Note: the PDK is modified. The flow below ran on ASAP7 with modified .lib files, in which the cells' delays, pin capacitances and power were randomly rescaled. The results are therefore not those of the original ASAP7. The other PDK files (.lef, .gds, wire RC) are unchanged.

[src/rtl/nmcu_mem_arbiter_if.sv]
// Requester-side and memory-side signal bundle of the NMCU memory arbiter.
// The arbiter connects through 'slave'; requesters and memory model connect through 'master'.
interface nmcu_mem_arbiter_if #(
  parameter int unsigned NUM_REQ       = 4,
  parameter int unsigned ADDR_WIDTH    = 16,
  parameter int unsigned DATABUS_WIDTH = 32
);
  logic [NUM_REQ-1:0]       req_sel;
  logic [NUM_REQ-1:0]       req_w;
  logic [ADDR_WIDTH-1:0]    req_addr  [NUM_REQ];
  logic [DATABUS_WIDTH-1:0] req_wdata [NUM_REQ];
  logic [NUM_REQ-1:0]       req_ack;
  logic [NUM_REQ-1:0]       req_err;
  logic [DATABUS_WIDTH-1:0] rdata;
  logic                     mem_sel;
  logic                     mem_w;
  logic [ADDR_WIDTH-1:0]    mem_addr;
  logic [DATABUS_WIDTH-1:0] mem_wdata;
  logic                     mem_ready;
  logic [DATABUS_WIDTH-1:0] mem_rdata;

  modport slave (
    input  req_sel, req_w, req_addr, req_wdata, mem_ready, mem_rdata,
    output req_ack, req_err, rdata, mem_sel, mem_w, mem_addr, mem_wdata
  );

  modport master (
    output req_sel, req_w, req_addr, req_wdata, mem_ready, mem_rdata,
    input  req_ack, req_err, rdata, mem_sel, mem_w, mem_addr, mem_wdata
  );
endinterface

[src/rtl/nmcu_mem_arbiter.sv]
// Round-robin arbiter sharing one memory port among NUM_REQ requesters.
// Each grant runs IDLE -> ISSUE -> RELEASE, and ISSUE is bounded by a timeout.
module nmcu_mem_arbiter #(
  parameter int unsigned NUM_REQ       = 4,
  parameter int unsigned ADDR_WIDTH    = 16,
  parameter int unsigned DATABUS_WIDTH = 32,
  parameter int unsigned TIMEOUT       = 64
) (
  input  logic                       clk,
  input  logic                       rst_n,
  nmcu_mem_arbiter_if.slave          bus,
  output logic                       busy,
  output logic [$clog2(NUM_REQ)-1:0] grant_id,
  output logic                       err_sticky
);

  localparam int unsigned IDW  = $clog2(NUM_REQ);
  localparam int unsigned CNTW = $clog2(TIMEOUT);
  localparam logic [IDW-1:0]  LAST_ID   = IDW'(NUM_REQ - 1);
  localparam logic [CNTW-1:0] CNT_LIMIT = CNTW'(TIMEOUT - 1);

  typedef enum logic [1:0] {
    IDLE    = 2'd0,
    ISSUE   = 2'd1,
    RELEASE = 2'd2
  } state_e;

  state_e                   state_q, state_d;
  logic [IDW-1:0]           rr_ptr_q, rr_ptr_d;
  logic [IDW-1:0]           grant_id_q, grant_id_d;
  logic [CNTW-1:0]          cnt_q, cnt_d;
  logic                     mem_sel_q, mem_sel_d;
  logic                     mem_w_q, mem_w_d;
  logic [ADDR_WIDTH-1:0]    mem_addr_q, mem_addr_d;
  logic [DATABUS_WIDTH-1:0] mem_wdata_q, mem_wdata_d;
  logic [NUM_REQ-1:0]       req_ack_q, req_ack_d;
  logic [NUM_REQ-1:0]       req_err_q, req_err_d;
  logic [DATABUS_WIDTH-1:0] rdata_q, rdata_d;
  logic                     busy_q, busy_d;
  logic                     err_sticky_q, err_sticky_d;

  logic                     found_c;
  logic [IDW-1:0]           winner_c;
  logic [IDW-1:0]           cand_c;
  logic                     done_c;

  // First requester at or above rr_ptr, wrapping with an explicit modulo so
  // non-power-of-two NUM_REQ never yields an index past NUM_REQ-1.
  always_comb begin
    found_c  = 1'b0;
    winner_c = '0;
    cand_c   = '0;
    for (int unsigned k = 0; k < NUM_REQ; k++) begin
      cand_c = IDW'((32'(rr_ptr_q) + k) % NUM_REQ);
      if (!found_c && bus.req_sel[cand_c]) begin
        found_c  = 1'b1;
        winner_c = cand_c;
      end
    end
  end

  // Next-state and registered-output logic
  always_comb begin
    state_d      = state_q;
    rr_ptr_d     = rr_ptr_q;
    grant_id_d   = grant_id_q;
    cnt_d        = cnt_q;
    mem_sel_d    = mem_sel_q;
    mem_w_d      = mem_w_q;
    mem_addr_d   = mem_addr_q;
    mem_wdata_d  = mem_wdata_q;
    req_ack_d    = '0;
    req_err_d    = '0;
    rdata_d      = rdata_q;
    err_sticky_d = err_sticky_q;
    done_c       = 1'b0;

    case (state_q)
      IDLE: begin
        if (found_c) begin
          state_d     = ISSUE;
          grant_id_d  = winner_c;
          cnt_d       = '0;
          mem_sel_d   = 1'b1;
          mem_w_d     = bus.req_w[winner_c];
          mem_addr_d  = bus.req_addr[winner_c];
          mem_wdata_d = bus.req_wdata[winner_c];
        end
      end

      ISSUE: begin
        // Ready wins over a timeout landing on the same edge.
        if (bus.mem_ready) begin
          req_ack_d[grant_id_q] = 1'b1;
          if (!mem_w_q) begin
            rdata_d = bus.mem_rdata;
          end
          done_c = 1'b1;
        end else if (cnt_q == CNT_LIMIT) begin
          req_err_d[grant_id_q] = 1'b1;
          err_sticky_d          = 1'b1;
          done_c                = 1'b1;
        end else begin
          cnt_d = cnt_q + CNTW'(1);
        end

        if (done_c) begin
          state_d   = RELEASE;
          mem_sel_d = 1'b0;
          mem_w_d   = 1'b0;
          rr_ptr_d  = (grant_id_q == LAST_ID) ? '0 : grant_id_q + IDW'(1);
        end
      end

      RELEASE: begin
        state_d = IDLE;
      end

      default: begin
        state_d = IDLE;
      end
    endcase

    busy_d = (state_d != IDLE);
  end

  // State and output registers
  always_ff @(posedge clk or negedge rst_n) begin
    if (!rst_n) begin
      state_q      <= IDLE;
      rr_ptr_q     <= '0;
      grant_id_q   <= '0;
      cnt_q        <= '0;
      mem_sel_q    <= 1'b0;
      mem_w_q      <= 1'b0;
      mem_addr_q   <= '0;
      mem_wdata_q  <= '0;
      req_ack_q    <= '0;
      req_err_q    <= '0;
      rdata_q      <= '0;
      busy_q       <= 1'b0;
      err_sticky_q <= 1'b0;
    end else begin
      state_q      <= state_d;
      rr_ptr_q     <= rr_ptr_d;
      grant_id_q   <= grant_id_d;
      cnt_q        <= cnt_d;
      mem_sel_q    <= mem_sel_d;
      mem_w_q      <= mem_w_d;
      mem_addr_q   <= mem_addr_d;
      mem_wdata_q  <= mem_wdata_d;
      req_ack_q    <= req_ack_d;
      req_err_q    <= req_err_d;
      rdata_q      <= rdata_d;
      busy_q       <= busy_d;
      err_sticky_q <= err_sticky_d;
    end
  end

  assign bus.req_ack   = req_ack_q;
  assign bus.req_err   = req_err_q;
  assign bus.rdata     = rdata_q;
  assign bus.mem_sel   = mem_sel_q;
  assign bus.mem_w     = mem_w_q;
  assign bus.mem_addr  = mem_addr_q;
  assign bus.mem_wdata = mem_wdata_q;
  assign busy          = busy_q;
  assign grant_id      = grant_id_q;
  assign err_sticky    = err_sticky_q;

endmodule

[src/flat_wrapper.sv]
// flat-port wrapper written by rule: the top's interface ports become plain ports
module nmcu_mem_arbiter_flat 
#(
  parameter int unsigned NUM_REQ       = 4,
  parameter int unsigned ADDR_WIDTH    = 16,
  parameter int unsigned DATABUS_WIDTH = 32,
  parameter int unsigned TIMEOUT       = 64
)
  (clk, rst_n, busy, grant_id, err_sticky, bus_req_sel, bus_req_w, bus_req_addr, bus_req_wdata, bus_mem_ready, bus_mem_rdata, bus_req_ack, bus_req_err, bus_rdata, bus_mem_sel, bus_mem_w, bus_mem_addr, bus_mem_wdata);
  nmcu_mem_arbiter_if #(.NUM_REQ(NUM_REQ), .ADDR_WIDTH(ADDR_WIDTH), .DATABUS_WIDTH(DATABUS_WIDTH)) bus_i ();
  input  logic clk;
  input  logic rst_n;
  output logic busy;
  output logic [$clog2(NUM_REQ)-1:0] grant_id;
  output logic err_sticky;
  input wire logic [$bits(bus_i.req_sel)-1:0] bus_req_sel;
  input wire logic [$bits(bus_i.req_w)-1:0] bus_req_w;
  input wire logic [$bits(bus_i.req_addr)-1:0] bus_req_addr;
  input wire logic [$bits(bus_i.req_wdata)-1:0] bus_req_wdata;
  input wire logic [$bits(bus_i.mem_ready)-1:0] bus_mem_ready;
  input wire logic [$bits(bus_i.mem_rdata)-1:0] bus_mem_rdata;
  output wire logic [$bits(bus_i.req_ack)-1:0] bus_req_ack;
  output wire logic [$bits(bus_i.req_err)-1:0] bus_req_err;
  output wire logic [$bits(bus_i.rdata)-1:0] bus_rdata;
  output wire logic [$bits(bus_i.mem_sel)-1:0] bus_mem_sel;
  output wire logic [$bits(bus_i.mem_w)-1:0] bus_mem_w;
  output wire logic [$bits(bus_i.mem_addr)-1:0] bus_mem_addr;
  output wire logic [$bits(bus_i.mem_wdata)-1:0] bus_mem_wdata;
  assign bus_i.req_sel = bus_req_sel;
  assign bus_i.req_w = bus_req_w;
  assign bus_i.req_addr = {>>{bus_req_addr}};
  assign bus_i.req_wdata = {>>{bus_req_wdata}};
  assign bus_i.mem_ready = bus_mem_ready;
  assign bus_i.mem_rdata = bus_mem_rdata;
  assign bus_req_ack = bus_i.req_ack;
  assign bus_req_err = bus_i.req_err;
  assign bus_rdata = bus_i.rdata;
  assign bus_mem_sel = bus_i.mem_sel;
  assign bus_mem_w = bus_i.mem_w;
  assign bus_mem_addr = bus_i.mem_addr;
  assign bus_mem_wdata = bus_i.mem_wdata;
  nmcu_mem_arbiter #(.NUM_REQ(NUM_REQ), .ADDR_WIDTH(ADDR_WIDTH), .DATABUS_WIDTH(DATABUS_WIDTH), .TIMEOUT(TIMEOUT)) u_core (.clk(clk), .rst_n(rst_n), .bus(bus_i), .busy(busy), .grant_id(grant_id), .err_sticky(err_sticky));
endmodule
[config.mk]
export PLATFORM = asap7
export DESIGN_NAME = nmcu_mem_arbiter_flat
export DESIGN_NICKNAME = d
export VERILOG_FILES = /design/src/rtl/nmcu_mem_arbiter_if.sv /design/src/rtl/nmcu_mem_arbiter.sv /design/src/flat_wrapper.sv
export SDC_FILE = /design/constraint.sdc
export NUM_CORES = 1
export LEC_CHECK = 0
export ABC_AREA = 1
export BUFFER_PORTS_ARGS = -buffer_cell BUFx2_ASAP7_75t_R
export CAP_MARGIN = 20
export CORE_MARGIN = 2
export CORE_UTILIZATION = 40
export CORNER = TC
export CTS_CLUSTER_DIAMETER = 50
export DETAILED_ROUTE_END_ITERATION = 8
export GPL_TIMING_DRIVEN = 0
export PLACE_DENSITY_LB_ADDON = 0.15
export SLEW_MARGIN = 0
export SYNTH_ARGS = -nofsm -noshare
export SYNTH_HDL_FRONTEND = slang
export SYNTH_SLANG_ARGS = --single-unit
export TC_NLDM_LIB_FILES = /design/modified/asap7sc7p5t_AO_RVT_TT_nldm_211120.lib /design/modified/asap7sc7p5t_INVBUF_RVT_TT_nldm_220122.lib /design/modified/asap7sc7p5t_OA_RVT_TT_nldm_211120.lib /design/modified/asap7sc7p5t_SIMPLE_RVT_TT_nldm_211120.lib /design/modified/asap7sc7p5t_SEQ_RVT_TT_nldm_220123.lib
[constraint.sdc]
# times in ps, capacitances in fF
create_clock -name clk -period 590 [get_ports clk]
set_input_delay 88.5 -clock clk [delete_from_list [all_inputs] [get_ports clk]]
set_output_delay 88.5 -clock clk [all_outputs]
set_load 2 [all_outputs]
[asap7_excerpts/config.mk]
# Some lines of asap7/config.mk
# A value set with ?= is a default, which the design's own settings replace.
export DONT_USE_CELLS          = *x1p*_ASAP7* *xp*_ASAP7*
export DONT_USE_CELLS          += SDF* ICG*
export IO_PLACER_H             ?= M4
export IO_PLACER_V             ?= M5
export MIN_ROUTING_LAYER       ?= M2
export MIN_CLK_ROUTING_LAYER   ?= M4
export MAX_ROUTING_LAYER       ?= M7
[asap7_excerpts/tech.lef]
# Some lines of asap7/lef/asap7_tech_1x_201209.lef
LAYER M1
  TYPE ROUTING ;
  DIRECTION VERTICAL ;
  PITCH 0.036 ;
  WIDTH 0.018 ;
END M1
LAYER M2
  TYPE ROUTING ;
  DIRECTION HORIZONTAL ;
  WIDTH 0.018 ;
  PITCH 0.045 0.036 ;
END M2
LAYER M3
  TYPE ROUTING ;
  DIRECTION VERTICAL ;
  PITCH 0.036 ;
  WIDTH 0.018 ;
END M3
LAYER M4
  TYPE ROUTING ;
  DIRECTION HORIZONTAL ;
  PITCH 0.048 ;
  WIDTH 0.024 ;
END M4
LAYER M5
  TYPE ROUTING ;
  DIRECTION VERTICAL ;
  PITCH 0.048 ;
  WIDTH 0.024 ;
END M5
LAYER M6
  TYPE ROUTING ;
  DIRECTION HORIZONTAL ;
  PITCH 0.064 ;
  WIDTH 0.032 ;
END M6
LAYER M7
  TYPE ROUTING ;
  DIRECTION VERTICAL ;
  PITCH 0.064 ;
  WIDTH 0.032 ;
  TYPE ROUTING ;
  DIRECTION VERTICAL ;
END M7
# Some lines of asap7/lef/asap7sc7p5t_28_R_1x_220121a.lef
SITE asap7sc7p5t
  CLASS CORE ;
  SIZE 0.054 BY 0.270 ;
END asap7sc7p5t
[asap7_excerpts/setRC.tcl]
# Some lines of asap7/setRC.tcl
# Resistance in kohm and capacitance in fF, per um of wire. Final timing uses extracted values instead.
set_layer_rc -layer M2 -resistance 4.62311E-02 -capacitance 1.84542E-01
set_layer_rc -layer M3 -resistance 3.63251E-02 -capacitance 1.53955E-01
set_layer_rc -layer M4 -resistance 2.03083E-02 -capacitance 1.89434E-01
set_layer_rc -layer M5 -resistance 1.93005E-02 -capacitance 1.71593E-01
set_layer_rc -layer M6 -resistance 1.18619E-02 -capacitance 1.76146E-01
set_layer_rc -layer M7 -resistance 1.25311E-02 -capacitance 1.47030E-01
set_wire_rc -signal -resistance 3.23151E-02 -capacitance 1.73323E-01
set_wire_rc -clock -resistance 5.13971E-02 -capacitance 1.44549E-01
[asap7_excerpts/modified/cells.lib]
/* modified .lib: these are not the original PDK's values */
/* An excerpt, not the whole library; the values are the modified ones that the flow read. Cells:
   for some kinds of gate, the type with the most instances after synthesis of run 1. It also covers
   part of the worst setup path after synthesis of run 1. Some of that path's arcs have their delay
   table, with only the index points near the path's slews and loads. Further tables are examples,
   with their first few index points only. Units and nominal conditions, the same in each file, are
   given once. Other cells, attributes and tables are omitted. */
/* /design/modified/asap7sc7p5t_AO_RVT_TT_nldm_211120.lib (modified) */
library (asap7sc7p5t_AO_RVT_TT_nldm_211120) {
  delay_model : table_lookup;
  capacitive_load_unit (1,ff);
  leakage_power_unit : "1pW";
  time_unit : "1ps";
  voltage_unit : "1V";
  nom_voltage : 0.7;
  lu_table_template (delay_template_7x7_x1) {
    variable_1 : input_net_transition;
    variable_2 : total_output_net_capacitance;
  }
  cell (AO21x1_ASAP7_75t_R) {
    area : 0.08748;
    leakage_power () {
      value : 57.0265;
    }
    pin (Y) {
      direction : output;
      function : "(A1 * A2) + (B)";
      max_capacitance : 46.08;
      timing () {
        related_pin : "A1";
        timing_sense : positive_unate;
        timing_type : combinational;
        cell_rise (delay_template_7x7_x1) {
          index_1 ("5, 10, 20");
          index_2 ("0.72, 1.44, 2.88");
          values ( \
            "25.9159, 31.0025, 40.2454", \
            "27.6379, 32.7221, 41.9565", \
            "30.8011, 35.8906, 45.1439" \
          );
        }
      }
    }
    pin (A1) {
      direction : input;
      capacitance : 0.544905;
    }
    pin (A2) {
      direction : input;
      capacitance : 0.55862;
    }
    pin (B) {
      direction : input;
      capacitance : 0.559322;
    }
  }
}
/* /design/modified/asap7sc7p5t_INVBUF_RVT_TT_nldm_220122.lib (modified) */
library (asap7sc7p5t_INVBUF_RVT_TT_nldm_211120) {
  lu_table_template (delay_template_7x7_x1) {
    variable_1 : input_net_transition;
    variable_2 : total_output_net_capacitance;
  }
  power_lut_template (power_template_7x7_x1) {
    variable_1 : input_transition_time;
    variable_2 : total_output_net_capacitance;
  }
  cell (BUFx2_ASAP7_75t_R) {
    area : 0.0729;
    leakage_power () {
      value : 54.5704;
    }
    pin (Y) {
      direction : output;
      function : "A";
      max_capacitance : 92.16;
    }
    pin (A) {
      direction : input;
      capacitance : 0.625106;
    }
  }
  cell (BUFx4f_ASAP7_75t_R) {
    area : 0.11664;
    pin (Y) {
      direction : output;
      function : "A";
      max_capacitance : 184.32;
      timing () {
        related_pin : "A";
        timing_sense : positive_unate;
        timing_type : combinational;
        cell_fall (delay_template_7x7_x1) {
          index_1 ("5, 10, 20");
          index_2 ("2.88, 5.76, 11.52");
          values ( \
            "23.177, 27.1755, 34.0375", \
            "25.566, 29.4348, 36.326", \
            "30.2821, 34.2419, 41.116" \
          );
        }
      }
    }
    pin (A) {
      direction : input;
      capacitance : 1.1749;
    }
  }
  cell (BUFx6f_ASAP7_75t_R) {
    area : 0.1458;
    pin (Y) {
      direction : output;
      function : "A";
      max_capacitance : 184.32;
      timing () {
        related_pin : "A";
        timing_sense : positive_unate;
        timing_type : combinational;
        cell_fall (delay_template_7x7_x1) {
          index_1 ("10, 20, 40");
          index_2 ("5.76, 11.52");
          values ( \
            "26.3158, 31.2888", \
            "30.9921, 35.9656", \
            "39.075, 44.2213" \
          );
        }
      }
    }
    pin (A) {
      direction : input;
      capacitance : 1.40736;
    }
  }
  cell (INVx1_ASAP7_75t_R) {
    area : 0.04374;
    leakage_power () {
      value : 33.7648;
    }
    pin (Y) {
      direction : output;
      function : "!A";
      max_capacitance : 46.08;
      internal_power () {
        related_pin : "A";
        rise_power (power_template_7x7_x1) {
          index_1 ("5, 10, 20");
          index_2 ("0.72, 1.44, 2.88");
          values ( \
            "0.11185, 0.114776, 0.116754", \
            "0.106938, 0.109699, 0.110544", \
            "0.105216, 0.106961, 0.11043" \
          );
        }
      }
    }
    pin (A) {
      direction : input;
      capacitance : 0.694319;
    }
  }
  cell (INVx3_ASAP7_75t_R) {
    area : 0.0729;
    pin (Y) {
      direction : output;
      function : "!A";
      max_capacitance : 92.16;
      timing () {
        related_pin : "A";
        timing_sense : negative_unate;
        timing_type : combinational;
        cell_rise (delay_template_7x7_x1) {
          index_1 ("20, 40, 80");
          index_2 ("2.88, 5.76, 11.52");
          values ( \
            "22.8299, 30.9345, 44.6802", \
            "30.9193, 42, 58.4652", \
            "41.8052, 57.0329, 79.9053" \
          );
        }
      }
    }
    pin (A) {
      direction : input;
      capacitance : 1.97888;
    }
  }
}
/* /design/modified/asap7sc7p5t_OA_RVT_TT_nldm_211120.lib (modified) */
library (asap7sc7p5t_OA_RVT_TT_nldm_211120) {
  lu_table_template (delay_template_7x7_x1) {
    variable_1 : input_net_transition;
    variable_2 : total_output_net_capacitance;
  }
  cell (OAI21x1_ASAP7_75t_R) {
    area : 0.11664;
    leakage_power () {
      value : 105.064;
    }
    pin (Y) {
      direction : output;
      function : "(!A1 * !A2) + (!B)";
      max_capacitance : 46.08;
      timing () {
        related_pin : "A1";
        timing_sense : negative_unate;
        timing_type : combinational;
        cell_rise (delay_template_7x7_x1) {
          index_1 ("5, 10, 20");
          index_2 ("0.72, 1.44");
          values ( \
            "15.8073, 20.1675", \
            "18.1284, 22.5323", \
            "22.9427, 27.5752" \
          );
        }
      }
    }
    pin (A1) {
      direction : input;
      capacitance : 0.912168;
    }
    pin (A2) {
      direction : input;
      capacitance : 0.781048;
    }
    pin (B) {
      direction : input;
      capacitance : 1.02557;
    }
  }
}
/* /design/modified/asap7sc7p5t_SIMPLE_RVT_TT_nldm_211120.lib (modified) */
library (asap7sc7p5t_SIMPLE_RVT_TT_nldm_211120) {
  lu_table_template (delay_template_7x7_x1) {
    variable_1 : input_net_transition;
    variable_2 : total_output_net_capacitance;
  }
  power_lut_template (power_template_7x7_x1) {
    variable_1 : input_transition_time;
    variable_2 : total_output_net_capacitance;
  }
  cell (AND3x1_ASAP7_75t_R) {
    area : 0.08748;
    leakage_power () {
      value : 73.5548;
    }
    pin (Y) {
      direction : output;
      function : "(A * B * C)";
      max_capacitance : 46.08;
      timing () {
        related_pin : "A";
        timing_sense : positive_unate;
        timing_type : combinational;
        cell_rise (delay_template_7x7_x1) {
          index_1 ("5, 10, 20");
          index_2 ("0.72, 1.44, 2.88");
          values ( \
            "29.5693, 34.6756, 43.4082", \
            "31.3187, 36.4887, 45.1211", \
            "35.1879, 40.2093, 48.9267" \
          );
        }
      }
    }
    pin (A) {
      direction : input;
      capacitance : 0.695911;
    }
    pin (B) {
      direction : input;
      capacitance : 0.652558;
    }
    pin (C) {
      direction : input;
      capacitance : 0.651702;
    }
  }
  cell (NAND2x1_ASAP7_75t_R) {
    area : 0.08748;
    leakage_power () {
      value : 39.2313;
    }
    pin (Y) {
      direction : output;
      function : "(!A) + (!B)";
      max_capacitance : 46.08;
      internal_power () {
        related_pin : "B";
        rise_power (power_template_7x7_x1) {
          index_1 ("5, 10");
          index_2 ("0.72, 1.44, 2.88");
          values ( \
            "0.246247, 0.256042, 0.263976", \
            "0.236559, 0.244234, 0.253111" \
          );
        }
      }
    }
    pin (A) {
      direction : input;
      capacitance : 0.782245;
    }
    pin (B) {
      direction : input;
      capacitance : 0.782361;
    }
  }
  cell (NAND2x2_ASAP7_75t_R) {
    area : 0.1458;
    pin (Y) {
      direction : output;
      function : "(!A) + (!B)";
      max_capacitance : 92.16;
      timing () {
        related_pin : "A";
        timing_sense : negative_unate;
        timing_type : combinational;
        cell_rise (delay_template_7x7_x1) {
          index_1 ("10, 20");
          index_2 ("5.76, 11.52, 23.04");
          values ( \
            "22.7701, 35.2873, 60.2523", \
            "26.7441, 39.2918, 64.302" \
          );
        }
      }
      timing () {
        related_pin : "B";
        timing_sense : negative_unate;
        timing_type : combinational;
        cell_fall (delay_template_7x7_x1) {
          index_1 ("40, 80");
          index_2 ("5.76, 11.52");
          values ( \
            "25.4384, 35.8912", \
            "32.8426, 47.222" \
          );
        }
      }
    }
    pin (A) {
      direction : input;
      capacitance : 1.51842;
    }
    pin (B) {
      direction : input;
      capacitance : 1.61122;
    }
  }
  cell (NAND3x1_ASAP7_75t_R) {
    area : 0.16038;
    pin (Y) {
      direction : output;
      function : "(!A) + (!B) + (!C)";
      max_capacitance : 46.08;
      timing () {
        related_pin : "A";
        timing_sense : negative_unate;
        timing_type : combinational;
        cell_fall (delay_template_7x7_x1) {
          index_1 ("10, 20, 40");
          index_2 ("0.72, 1.44");
          values ( \
            "9.27718, 11.5346", \
            "11.4973, 14.4835", \
            "14.254, 18.3714" \
          );
        }
      }
    }
    pin (A) {
      direction : input;
      capacitance : 1.02193;
    }
    pin (B) {
      direction : input;
      capacitance : 0.995661;
    }
    pin (C) {
      direction : input;
      capacitance : 0.95432;
    }
  }
  cell (NOR2x1_ASAP7_75t_R) {
    area : 0.08748;
    leakage_power () {
      value : 44.3139;
    }
    pin (Y) {
      direction : output;
      function : "(!A * !B)";
      max_capacitance : 46.08;
      timing () {
        related_pin : "A";
        timing_sense : negative_unate;
        timing_type : combinational;
        cell_rise (delay_template_7x7_x1) {
          index_1 ("5, 10, 20");
          index_2 ("0.72, 1.44");
          values ( \
            "9.4011, 12.243", \
            "10.9242, 13.7885", \
            "13.3423, 16.5296" \
          );
        }
      }
    }
    pin (A) {
      direction : input;
      capacitance : 1.05143;
    }
    pin (B) {
      direction : input;
      capacitance : 1.06804;
    }
  }
  cell (OR3x1_ASAP7_75t_R) {
    area : 0.08748;
    leakage_power () {
      value : 73.102;
    }
    pin (Y) {
      direction : output;
      function : "(A) + (B) + (C)";
      max_capacitance : 46.08;
      timing () {
        related_pin : "A";
        timing_sense : positive_unate;
        timing_type : combinational;
        cell_rise (delay_template_7x7_x1) {
          index_1 ("5, 10");
          index_2 ("0.72, 1.44, 2.88");
          values ( \
            "17.8283, 21.9291, 29.7221", \
            "20.0737, 24.1668, 31.9721" \
          );
        }
      }
    }
    pin (A) {
      direction : input;
      capacitance : 0.644745;
    }
    pin (B) {
      direction : input;
      capacitance : 0.602838;
    }
    pin (C) {
      direction : input;
      capacitance : 0.603149;
    }
  }
  cell (TIEHIx1_ASAP7_75t_R) {
    area : 0.04374;
    leakage_power () {
      value : 0.491026;
    }
    pin (H) {
      direction : output;
      function : "1";
    }
  }
  cell (XOR2x2_ASAP7_75t_R) {
    area : 0.16038;
    leakage_power () {
      value : 145.97;
    }
    pin (Y) {
      direction : output;
      function : "(A * !B) + (!A * B)";
      max_capacitance : 92.16;
      timing () {
        related_pin : "A";
        timing_sense : positive_unate;
        timing_type : combinational;
        when : "!B";
        cell_rise (delay_template_7x7_x1) {
          index_1 ("5, 10, 20");
          index_2 ("1.44, 2.88, 5.76");
          values ( \
            "24.4132, 28.5535, 35.6494", \
            "25.6916, 29.8292, 36.9249", \
            "28.0622, 32.1804, 39.2514" \
          );
        }
      }
    }
    pin (A) {
      direction : input;
      capacitance : 1.00371;
    }
    pin (B) {
      direction : input;
      capacitance : 1.05951;
    }
  }
}
/* /design/modified/asap7sc7p5t_SEQ_RVT_TT_nldm_220123.lib (modified) */
library (asap7sc7p5t_SEQ_RVT_TT_nldm_220123) {
  lu_table_template (delay_template_7x7) {
    variable_1 : input_net_transition;
    variable_2 : total_output_net_capacitance;
  }
  power_lut_template (passive_power_template_7x1) {
    variable_1 : input_transition_time;
  }
  cell (DFFASRHQNx1_ASAP7_75t_R) {
    area : 0.37908;
    leakage_power () {
      value : 152.934;
    }
    pin (QN) {
      direction : output;
      function : "IQN";
      max_capacitance : 46.08;
      timing () {
        related_pin : "CLK";
        timing_sense : non_unate;
        timing_type : rising_edge;
        cell_fall (delay_template_7x7) {
          index_1 ("5, 10");
          index_2 ("2.88, 5.76, 11.52");
          values ( \
            "82.0036, 98.3873, 124.757", \
            "84.1134, 100.497, 126.873" \
          );
        }
      }
    }
    pin (CLK) {
      direction : input;
      capacitance : 0.41198;
      internal_power () {
        when : "(!D * !RESETN * !SETN * !QN)";
        rise_power (passive_power_template_7x1) {
          index_1 ("5, 10");
          values ( \
            "0.429893, 0.425214" \
          );
        }
      }
    }
    pin (D) {
      direction : input;
      capacitance : 0.499894;
    }
    pin (RESETN) {
      direction : input;
      capacitance : 0.658413;
    }
    pin (SETN) {
      direction : input;
      capacitance : 0.960711;
    }
    ff (IQN,IQNN) {
      clear : "!SETN";
      clocked_on : "CLK";
      next_state : "!D";
      preset : "!RESETN";
    }
  }
}
# results with the modified .lib
# Use of the excerpt's cells after synthesis of run 1

Instances and area:

| cell             | number | area of all instances (um^2) |
|---|---|---|
| NAND2x1          | 320    | 27.994 |
| INVx1            | 307    | 13.428 |
| NAND3x1          | 205    | 32.878 |
| DFFASRHQNx1      | 104    | 39.424 |
| NOR2x1           | 53     | 4.636 |
| BUFx2            | 48     | 3.499 |
| AO21x1           | 39     | 3.412 |
| AND3x1           | 6      | 0.525 |
| NAND2x2          | 5      | 0.729 |
| OAI21x1          | 4      | 0.467 |
| XOR2x2           | 3      | 0.481 |
| BUFx6f           | 2      | 0.292 |
| BUFx4f           | 2      | 0.233 |
| OR3x1            | 2      | 0.175 |
| INVx3            | 2      | 0.146 |
| TIEHIx1          | 1      | 0.044 |
| other types (11) | 24     | 2.887 |
| all cells        | 1,127  | 131.249 |

# Cell delays on the worst setup path before layout of run 1

No wires, ideal clock.

Path type: reg2reg
Launch clock arrival: 0.0 ps

Arc by arc:

| cell        | timing arc | edge in and out | slew at the input (ps) | fanout | output load (fF) | arc delay (ps) |
|---|---|---|---|---|---|---|
| DFFASRHQNx1 | CLK->QN    | rise->fall      | 0.0                    | 5      | 6.25             | 98.5 |
| INVx3       | A->Y       | fall->rise      | 72.6                   | 7      | 5.81             | 54.4 |
| NAND2x1     | B->Y       | rise->fall      | 63.2                   | 1      | 0.78             | 16.5 |
| NAND2x1     | B->Y       | fall->rise      | 20.4                   | 2      | 1.79             | 20.0 |
| NAND2x1     | B->Y       | rise->fall      | 25.0                   | 2      | 2.52             | 19.4 |
| NAND3x1     | C->Y       | fall->rise      | 24.1                   | 3      | 3.23             | 34.5 |
| NAND2x1     | A->Y       | rise->fall      | 46.3                   | 1      | 1.46             | 18.6 |
| NAND2x2     | A->Y       | fall->rise      | 18.9                   | 9      | 7.16             | 29.4 |
| NAND2x2     | B->Y       | rise->fall      | 42.6                   | 9      | 6.41             | 27.1 |
| BUFx6f      | A->Y       | fall->fall      | 33.2                   | 10     | 8.22             | 38.5 |
| BUFx4f      | A->Y       | fall->fall      | 19.4                   | 10     | 7.58             | 36.1 |
| NAND2x1     | B->Y       | fall->rise      | 22.9                   | 1      | 1.02             | 16.9 |
| NAND3x1     | A->Y       | rise->fall      | 18.0                   | 1      | 0.78             | 11.3 |
| NAND2x1     | B->Y       | fall->rise      | 16.7                   | 1      | 0.78             | 13.7 |
| NAND2x1     | B->Y       | rise->fall      | 17.3                   | 1      | 0.78             | 10.8 |
| NAND2x1     | B->Y       | fall->rise      | 14.9                   | 1      | 0.50             | 11.7 |

Data arrival time: 457.3 ps
Required time: 561.1 ps
Slack: 103.8 ps

# results with the modified .lib
==> run_results.csv, run 1 <==
group,metric,value,unit
run_status,status,"finished clean",
clock_tree,cts_resized,0,
finish,diodes,0,
timing,maxSlewHeadroom,64.0,%
synthesis,postSynthCellCount,1127,
synthesis,synthAdderAreaFrac,0,%
drt,drtAntennaViolNets,0,
synthesis,synth_comb_area_leader,"simple AND/OR/NAND/NOR gates",
die,rows,66,
clock_tree,cts_tree,"done",
synthesis,synthSimpleGateAreaFrac,52.0,%
global_route,track_usage,8.88,%
synthesis,syn_area_per_cell,0.116,µm²
synthesis,synth-xor-area-share,0.622,%
finish,finalNetCount,1808,
worst_hold_path,hold_path.class,"in2async",
timing,fin_crit_sh,95.4,%
synthesis,synth_compound_area_share,3.32,%
global_route,overflow,0,
drt,num_vias,9921,
die,pin_count,329,
global_route,grt_pass1_wl,5400,µm
global_route,grt_max_degree,49,
clock_tree,ctsRootBufferMaster,"BUFx4",
drt,first_pass_iters,4,
placement,port_buffers,328,
placement,dpl.cell_count,1692,
global_route,grt_pass1_vias,9477,
clock_tree,clock_sinks,104,
synthesis,ys_ff_latch,104,
synthesis,synth.distinct_cells,27,
die,dieArea,489,µm²
finish,final_cell_mix,"376 x BUFx2, 320 x NAND2x1, 307 x INVx1, 205 x NAND3x1",
die,die_h,22.1,µm
finish,syn2layout_area_growth,27.2,%
drt,drt_first_iter_violations,170,
clock_tree,cts_made_buffers,9,
drt,routed_wl,3620,µm
worst_setup_path,startpoint_type,"flop",
timing,hold_viol,0,
clock_tree,clk_pin_slew,46,ps
flow_run,drv_cap,0,
timing,finalSetupViolations,0,
worst_setup_path,crit_fanout,10,
drt,drc,0,
clock_tree,cts_max_level,3,
drt,via_per_inst,5.80,
worst_setup_path,required,662,ps
timing,fmax,1780,MHz
placement,hpwlAfterDp,3020,µm
placement,gp_congestion,0.575,
synthesis,synthesis.area,131,µm²
finish,stdcell_count,1710,
finish,drive_above_1_share,26.9,%
die,die_x,22.1,µm
timing,drv_slew,0,
timing,period_minus_slack,563,ps
worst_setup_path,worstPathArrival,635,ps
worst_setup_path,end_kind,"flop",
clock_tree,clockBufferDepth,2,
synthesis,ys_seq_area_share,30.0,%
drt,routedWlPerCell,2.12,µm
finish,final_common_cell,"BUFx2",
die,initial_utilization,40.8,%
die,core_area,321,µm²
timing,tightest_slew,115,ps
worst_setup_path,critPathKind,"reg2reg",
synthesis,ys_warn_count,1,
clock_tree,clock_latency,98,ps
timing,finClkSkew,9.99,ps
==> through the flow <==
stage	setup TNS, ps	setup slack (ps)	utilization [%]	cell area (µm²)	hold slack (ps)
after global placement	0	39.0	50.9	164	66.0
after CTS	0	24.2	51.9	167	9.51
after floorplan	0	104	-	136	62.7
after detailed placement	0	33.3	51.1	164	66.6
after global routing	-0.219	-0.219	51.9	167	4.89
final	0	27.2	51.9	167	11.9
==> cells by family (layout without fill, tap and decap cells) <==
| family | after synthesis | count (layout) |
|---|---|---|
| flops | 104 | 104 |
| compound gates | 47 | 47 |
| buf+inv | 370 | 718 |
| simple gates | 600 | 600 |
| xor+xnor | 5 | 5 |
| other cells | 1 | 104 |
==> repair_timing <==
action                                 CTS  global route
setup buffers                            0             1
hold buffers                             1             0
setup endpoints to repair                0             2
endpoints found under the hold margin   25             0
==> metal layers <==
layer  global-route usage (%)  wire, µm  part of all wire (%)  vias to the layer above
M1                          -         -                     -                     4070
M2                       18.8      1330                    37                     5132
M3                       15.3      1470                    41                      558
M4                       5.61       519                    14                      161
M5                       4.47       301                   8.3                        0
M6                          0         0                     0                        0
M7                          0         0                     0                        -
==> registers in the layout, indices dropped and copies added, names as in the netlist <==
signal,count
u_core.bus.mem_w,1
u_core.bus.mem_addr,16
u_core.busy,1
u_core.state_q,2
u_core.grant_id,2
u_core.bus.req_ack,4
u_core.bus.mem_wdata,32
u_core.bus.req_err,4
u_core.cnt_q,6
u_core.rr_ptr_q,2
u_core.bus.mem_sel,1
u_core.bus.rdata,32
u_core.err_sticky,1
==> worst max-delay path: stages (launching register included) <==
cell         delay, ps
DFFASRHQNx1        115
INVx3               59
NAND2x1             18
NAND2x1             22
NAND2x1             21
NAND3x1             36
NAND2x1             19
NAND2x2             39
NAND2x2             37
BUFx6f              46
BUFx4f              40
NAND2x1             20
NAND3x1             12
NAND2x1             17
NAND2x1             12
NAND2x1             13
==> cell type report <==
class / instances / area [µm²]
plain buffers: 59 / 4.64
clock buffers: 9 / 0.919
clock inverters: 7 / 1.57
fillers: 1965 / 154
inverters: 311 / 13.7
multi-input cells: 652 / 73.5
flip-flops and latches: 104 / 39.4
well taps: 132 / 3.85
tie cells: 104 / 4.55
repair buffers: 332 / 24.9
==> cell usage after synthesis <==
cell | number | area, µm²
INVx1 | 307 | 13.4
OA21x2 | 1 | 0.102
TIEHIx1 | 1 | 0.0437
AND5x1 | 2 | 0.233
AOI22x1 | 1 | 0.146
XOR2x2 | 3 | 0.481
BUFx4f | 2 | 0.233
INVx3 | 2 | 0.146
NAND3x2 | 1 | 0.292
AO21x1 | 39 | 3.41
BUFx2 | 48 | 3.50
AND2x2 | 2 | 0.175
INVx2 | 2 | 0.117
AOI21x1 | 2 | 0.233
OR3x1 | 2 | 0.175
NOR2x1 | 53 | 4.64
BUFx6f | 2 | 0.292
BUFx3 | 7 | 0.612
NAND2x2 | 5 | 0.729
XNOR2x2 | 1 | 0.160
AND3x1 | 6 | 0.525
DFFASRHQNx1 | 104 | 39.4
OAI21x1 | 4 | 0.467
NAND3x1 | 205 | 32.9
NOR3x1 | 4 | 0.642
XOR2x1 | 1 | 0.175
NAND2x1 | 320 | 28.0
==> worst paths after layout <==
check                                                    start                              endpoint  slack, ps  depth (start not counted)
worst max-delay path            u_core.rr_ptr_q[0]$_DFFE_PN0P_  u_core.bus.mem_wdata[26]$_DFFE_PN0P_         27                         15
worst min-delay path                                     rst_n   u_core.bus.mem_wdata[6]$_DFFE_PN0P_         12                          2
worst max register to register  u_core.rr_ptr_q[0]$_DFFE_PN0P_  u_core.bus.mem_wdata[26]$_DFFE_PN0P_         27                         15
worst min register to register   u_core.err_sticky$_DFFE_PN0P_         u_core.err_sticky$_DFFE_PN0P_         65                          1
max in group asynchronous                                rst_n                 u_core.busy$_DFF_PN0_        414                          4
min in group clk                             bus_mem_rdata[24]      u_core.bus.rdata[24]$_DFFE_PN0P_         15                          2
Power of run 1 is not shown: default switching activity piles up to over one toggle a cycle in this logic, so the estimate is an artifact.
==> run 2, diff against run 1 <==
--- a/config.mk
+++ b/config.mk
@@ -5,7 +5,6 @@
 export SDC_FILE = /design/constraint.sdc
 export NUM_CORES = 1
 export LEC_CHECK = 0
-export ABC_AREA = 1
 export BUFFER_PORTS_ARGS = -buffer_cell BUFx2_ASAP7_75t_R
 export CAP_MARGIN = 20
 export CORE_MARGIN = 2
# results with the modified .lib
==> run_results.csv, run 2 <==
group,metric,value,unit
clock_tree,cts_made_buffers,9,
clock_tree,clock_sinks,104,
synthesis,yosys.area.top_type,"DFFASRHQNx1",
global_route,track_usage,9.28,%
synthesis,ys_ff_latch,104,
die,rows,55,
worst_setup_path,crit_fanout,10,
worst_setup_path,worstPathArrival,631,ps
clock_tree,postCtsSetupBuffers,0,
worst_setup_path,required,684,ps
drt,drt_first_iter_violations,154,
synthesis,ys_warn_count,1,
synthesis,synth.distinct_cells,26,
timing,rsz0062_at_grt,"no",
clock_tree,cts_max_level,3,
timing,setup_ws,52.9,ps
die,dieArea,371,µm²
drt,first_pass_iters,4,
synthesis,synth_comb_area_leader,"simple AND/OR/NAND/NOR gates",
synthesis,async_flop_share,100,%
drt,routed_wl,2970,µm
placement,dpl.cell_count,1269,
synthesis,ys_top_cells_by_count,"137 x AO21x1, 109 x AND2x2, 104 x DFFASRHQNx1",
placement,gp_congestion,0.578,
timing,tightest_slew,148,ps
drt,num_vias,8117,
finish,n_fill_cell,1357,
clock_tree,clockBufferDepth,2,
global_route,overflow,0,
synthesis,yosysMostFrequentCell,"AO21x1",
worst_setup_path,critPathKind,"reg2reg",
placement,dpl_worst_slack,38.1,ps
die,die_x,19.3,µm
power,p_leak,51.8,nW
timing,holdWs,16.2,ps
clock_tree,cts_resized,0,
timing,fmax,1860,MHz
placement,placed_cell_area,126,µm²
worst_setup_path,end_kind,"flop",
synthesis,synth_top_area_share,42.2,%
drt,via_per_inst,6.31,
synthesis,synth_flop_cell,"DFFASRHQNx1",
finish,diodes,0,
drt,drtAntennaViolNets,0,
finish,final_util,56.8,%
power,powerDensity,14400,nW/µm²
clock_tree,ctsRootBufferMaster,"BUFx4",
global_route,grt_pass1_wl,4270,µm
synthesis,ys_seq_area_share,42.3,%
die,initial_utilization,41.4,%
worst_setup_path,cp_slowest_cell,"DFFASRHQNx1",
die,core_area,225,µm²
timing,finalSetupViolations,0,
die,die_h,19.3,µm
finish,final_cell_mix,"381 x BUFx2, 137 x AO21x1, 109 x AND2x2, 104 x DFFASRHQNx1, 104 x TIEHIx1",
synthesis,postSynthCellCount,726,
finish,fin_area,128,µm²
timing,hold_viol,0,
run_status,status,"finished clean",
synthesis,synth-xor-area-share,0,%
timing,fin_crit_sh,91.0,%
worst_setup_path,startpoint_type,"flop",
clock_tree,clock_latency,96,ps
finish,syn2layout_area_growth,37.1,%
timing,tns,0,ps
power,ir_worst_vdd,3740,µV
synthesis,syn_area_per_cell,0.129,µm²
finish,final_common_cell,"BUFx2",
synthesis,synth_area_leaders,"DFFASRHQNx1 42%, AO21x1 13%, AND2x2 10%",
synthesis,synthesis.area,93.3,µm²
finish,finalNetCount,1406,
die,pin_count,329,
worst_hold_path,hold_path.class,"in2reg",
timing,maxSlewHeadroom,53.9,%
worst_setup_path,crit_path_max_incr_delay,98,ps
timing,drv_slew,0,
drt,routedWlPerCell,2.31,µm
timing,finClkSkew,8.73,ps
finish,drive_above_1_share,54.8,%
finish,stdcell_count,1286,
flow_run,drv_cap,0,
placement,hpwlAfterDp,2450,µm
placement,port_buffers,328,
synthesis,synthAdderAreaFrac,0,%
worst_setup_path,crit_path_cell_trace,"INVx2, AO21x1, AOI221x1, BUFx3, BUFx2, AO21x1, OA211x2, BUFx3",
global_route,grt_max_degree,42,
power,power.total,1.85,mW
synthesis,synth_compound_area_share,22.0,%
synthesis,synthSimpleGateAreaFrac,22.3,%
clock_tree,clk_pin_slew,43,ps
drt,drc,0,
timing,period_minus_slack,537,ps
global_route,grt_pass1_vias,7300,
clock_tree,cts_tree,"done",
run 2: logic make-up (layout without fill, tap and decap cells):
group | Yosys count | after routing
flops | 104 | 104
other cells | 1 | 104
buf+inv | 196 | 543
compound gates | 208 | 208
simple gates | 217 | 217
run 2: worst paths after layout:
kind | start | end | slack [ps] | depth (start not counted)
max | u_core.rr_ptr_q[1]$_DFFE_PN0P_ | u_core.bus.mem_wdata[19]$_DFFE_PN0P_ | 53 | 8
min | bus_mem_rdata[3] | u_core.bus.rdata[3]$_DFFE_PN0P_ | 16 | 2
max reg2reg | u_core.rr_ptr_q[1]$_DFFE_PN0P_ | u_core.bus.mem_wdata[19]$_DFFE_PN0P_ | 53 | 8
min reg2reg | u_core.bus.mem_sel$_DFFE_PN0P_ | u_core.bus.mem_sel$_DFFE_PN0P_ | 72 | 1
max in group asynchronous | rst_n | u_core.bus.mem_addr[6]$_DFFE_PN0P_ | 444 | 3
min in group asynchronous | rst_n | u_core.bus.rdata[3]$_DFFE_PN0P_ | 20 | 2
run 2: cell type report:
type,instances,area (µm²),area share [%]
buffer,92,8.03,6.28
sequential,104,39.4,30.8
clock inverter,5,0.700,0.547
tap,110,3.21,2.51
timing repair buffer,331,24.8,19.4
clock buffer,11,1.47,1.15
inverter,104,4.56,3.57
multi-input combinational,425,41.2,32.2
tie,104,4.55,3.55
run 2: power breakdown:
group	internal (mW)	switching [mW]
Clock	0.0872	0.0742
Combinational	0.699	0.398
Sequential	0.545	0.0414
Total	1.33	0.514
run 2: metal layers:
metal	track usage (%)	part of all wire, %	up-vias	routed length, µm
M5	5.30	9.7	0	288
M4	6.53	17	190	494
M6	0	0	0	0
M3	14.9	38	615	1130
M2	19.8	36	4205	1060
M1	-	-	3107	-
M7	0	0	-	0
run 2: timing repair:
item                       in CTS  in global routing
hold endpoints to repair        2                  0
setup endpoints to repair       0                  0
hold buffers                    1                  0
run 2: critical path: cells and delay by family (launching register included):
family | cells | cell delay, ps
flops | 1 | 98
compound gates | 4 | 235
buf+inv | 4 | 199
(Power assumes the default switching activity.)
==> run 3, diff against run 2 <==
==> constraint.sdc (replaced) <==
# times in ps, capacitances in fF
create_clock -name clk -period 650 [get_ports clk]
set_input_delay 97.5 -clock clk [delete_from_list [all_inputs] [get_ports clk]]
set_output_delay 97.5 -clock clk [all_outputs]
set_load 2 [all_outputs]
# results with the modified .lib
==> run_results.csv, run 3 (synthesis results as in run 2) <==
group,metric,value,unit
worst_setup_path,crit_path_max_incr_delay,98,ps
global_route,grt_pass1_vias,7294,
die,die_x,19.3,µm
worst_setup_path,end_kind,"flop",
finish,diodes,0,
clock_tree,ctsHoldBuffers,0,
finish,n_fill_cell,1356,
drt,routed-wl-m4,493,µm
clock_tree,cts_made_buffers,9,
die,rows,55,
drt,topRoutingLayerUsed,"M5",
timing,tightest_slew,147,ps
finish,final_common_cell,"BUFx2",
run_status,status,"finished clean",
worst_setup_path,required,744,ps
drt,first_pass_iters,4,
drt,routed_wl,2960,µm
power,powerDensity,13100,nW/µm²
timing,finalSetupViolations,0,
die,dieArea,371,µm²
die,die_h,19.3,µm
die,pin_count,329,
clock_tree,clk_pin_slew,42,ps
power,clkPwrFrac,8.7,%
placement,gp_congestion,0.578,
placement,placed_cell_area,126,µm²
clock_tree,cts_tree,"done",
finish,fin_area,128,µm²
power,p_sw_share,27.8,%
worst_setup_path,worstReg2RegStart,"u_core.rr_ptr_q[1]$_DFFE_PN0P_",
clock_tree,clock_sinks,104,
timing,hold_viol,0,
worst_setup_path,crit_path_cell_trace,"INVx2, AO21x1, AOI221x1, BUFx3, BUFx2, AO21x1, OA211x2, BUFx3",
finish,finalNetCount,1405,
drt,drc,0,
finish,stdcell_count,1285,
worst_setup_path,cp_slowest_cell,"DFFASRHQNx1",
worst_setup_path,crit_fanout,10,
timing,fin_crit_sh,82.7,%
power,combPwrFrac,59.5,%
drt,drt_first_iter_violations,154,
finish,final_cell_mix,"380 x BUFx2, 137 x AO21x1, 109 x AND2x2, 104 x DFFASRHQNx1, 104 x TIEHIx1",
clock_tree,cts_resized,0,
clock_tree,clockBufferDepth,2,
placement,port_buffers,328,
power,power.internal,1.21,mW
finish,seqCellArea,39.4,µm²
timing,holdWs,7.38,ps
flow_run,drv_cap,0,
power,p_leak,51.8,nW
die,core_area,225,µm²
worst_setup_path,ff2ff_path_depth,8,
clock_tree,ctsRootBufferMaster,"BUFx4",
timing,fmax,1860,MHz
worst_setup_path,worstPathArrival,631,ps
global_route,track_usage,9.28,%
worst_setup_path,r2r_slack,113,ps
timing,maxSlewHeadroom,54.0,%
global_route,grt_max_degree,42,
drt,wl_m3,1130,µm
worst_hold_path,hold_path.class,"in2async",
placement,dpl.cell_count,1269,
timing,drv_slew,0,
timing,period_minus_slack,537,ps
timing,tns,0,ps
drt,drtAntennaViolNets,0,
finish,drive_above_1_share,54.7,%
timing,rsz0062_at_grt,"no",
finish,syn2layout_area_growth,37.1,%
power,sequentialPowerShare,31.8,%
finish,final_util,56.8,%
worst_setup_path,cp_top_family,"compound AO/OA/AOI/OAI gates",
worst_setup_path,reg2reg_to,"u_core.bus.mem_wdata[19]$_DFFE_PN0P_",
global_route,overflow,0,
worst_setup_path,timing.critical_path.buf_inv,4,
timing,finClkSkew,8.31,ps
worst_setup_path,critPathKind,"reg2reg",
worst_setup_path,startpoint_type,"flop",
power,ir_worst_vdd,3400,µV
drt,wl_m2,1050,µm
drt,num_vias,8092,
global_route,grt_pass1_wl,4270,µm
clock_tree,clock_latency,95,ps
clock_tree,cts_max_level,3,
finish,multi_input_area,41.2,µm²
clock_tree,postCtsSetupBuffers,0,
die,initial_utilization,41.4,%
power,p_switching,0.466,mW
placement,hpwlAfterDp,2450,µm
drt,via_per_inst,6.30,
drt,routedWlPerCell,2.31,µm
## run 3: cell count changes in the layout (fill, tap and decap cells not counted), sizes merged
cell / delta
BUF: -1
## run 3: worst max-delay path by stage
stage,startpoint,endpoint,slack [ps],cells after the start
floorplan,bus_req_sel[2],u_core.bus.mem_wdata[2]$_DFFE_PN0P_,177,9
global placement,bus_req_sel[2],u_core.bus.mem_wdata[19]$_DFFE_PN0P_,90,10
detailed placement,bus_req_sel[2],u_core.bus.mem_wdata[29]$_DFFE_PN0P_,89,9
CTS,u_core.rr_ptr_q[1]$_DFFE_PN0P_,u_core.bus.mem_wdata[19]$_DFFE_PN0P_,111,8
global route,u_core.rr_ptr_q[1]$_DFFE_PN0P_,u_core.bus.mem_wdata[19]$_DFFE_PN0P_,94,8
finish,u_core.rr_ptr_q[1]$_DFFE_PN0P_,u_core.bus.mem_wdata[19]$_DFFE_PN0P_,113,8
## run 3: area by class of cell
class | count | area share [%]
Clock buffer | 11 | 1.15
Tap cell | 110 | 2.51
Sequential cell | 104 | 30.8
Tie cell | 104 | 3.56
Buffer | 92 | 6.28
Clock inverter | 5 | 0.547
Multi-Input combinational cell | 425 | 32.3
Inverter | 104 | 3.57
Timing Repair Buffer | 330 | 19.3
## run 3: metal layers
layer | global-route usage [%] | up-vias
M1 | - | 3105
M6 | 0 | 0
M3 | 14.9 | 609
M2 | 19.8 | 4186
M7 | 0 | -
M4 | 6.53 | 192
M5 | 5.30 | 0
## run 3: through the flow
step                worst slack [ps]  power [mW]
floorplan                        177        1.29
CTS                              111        1.69
global route                    94.4        1.73
finish                           113        1.67
global placement                89.8        1.54
detailed placement              89.1        1.55
## run 3: power groups by stage
stage	logic (mW)	registers (mW)	clock network, mW
2_1_floorplan	0.754	0.540	0
3_3_place_gp	0.996	0.545	0
3_5_place_dp	1.00	0.545	0
4_1_cts	1.00	0.533	0.149
5_1_grt	1.04	0.537	0.154
6_report	0.996	0.532	0.146
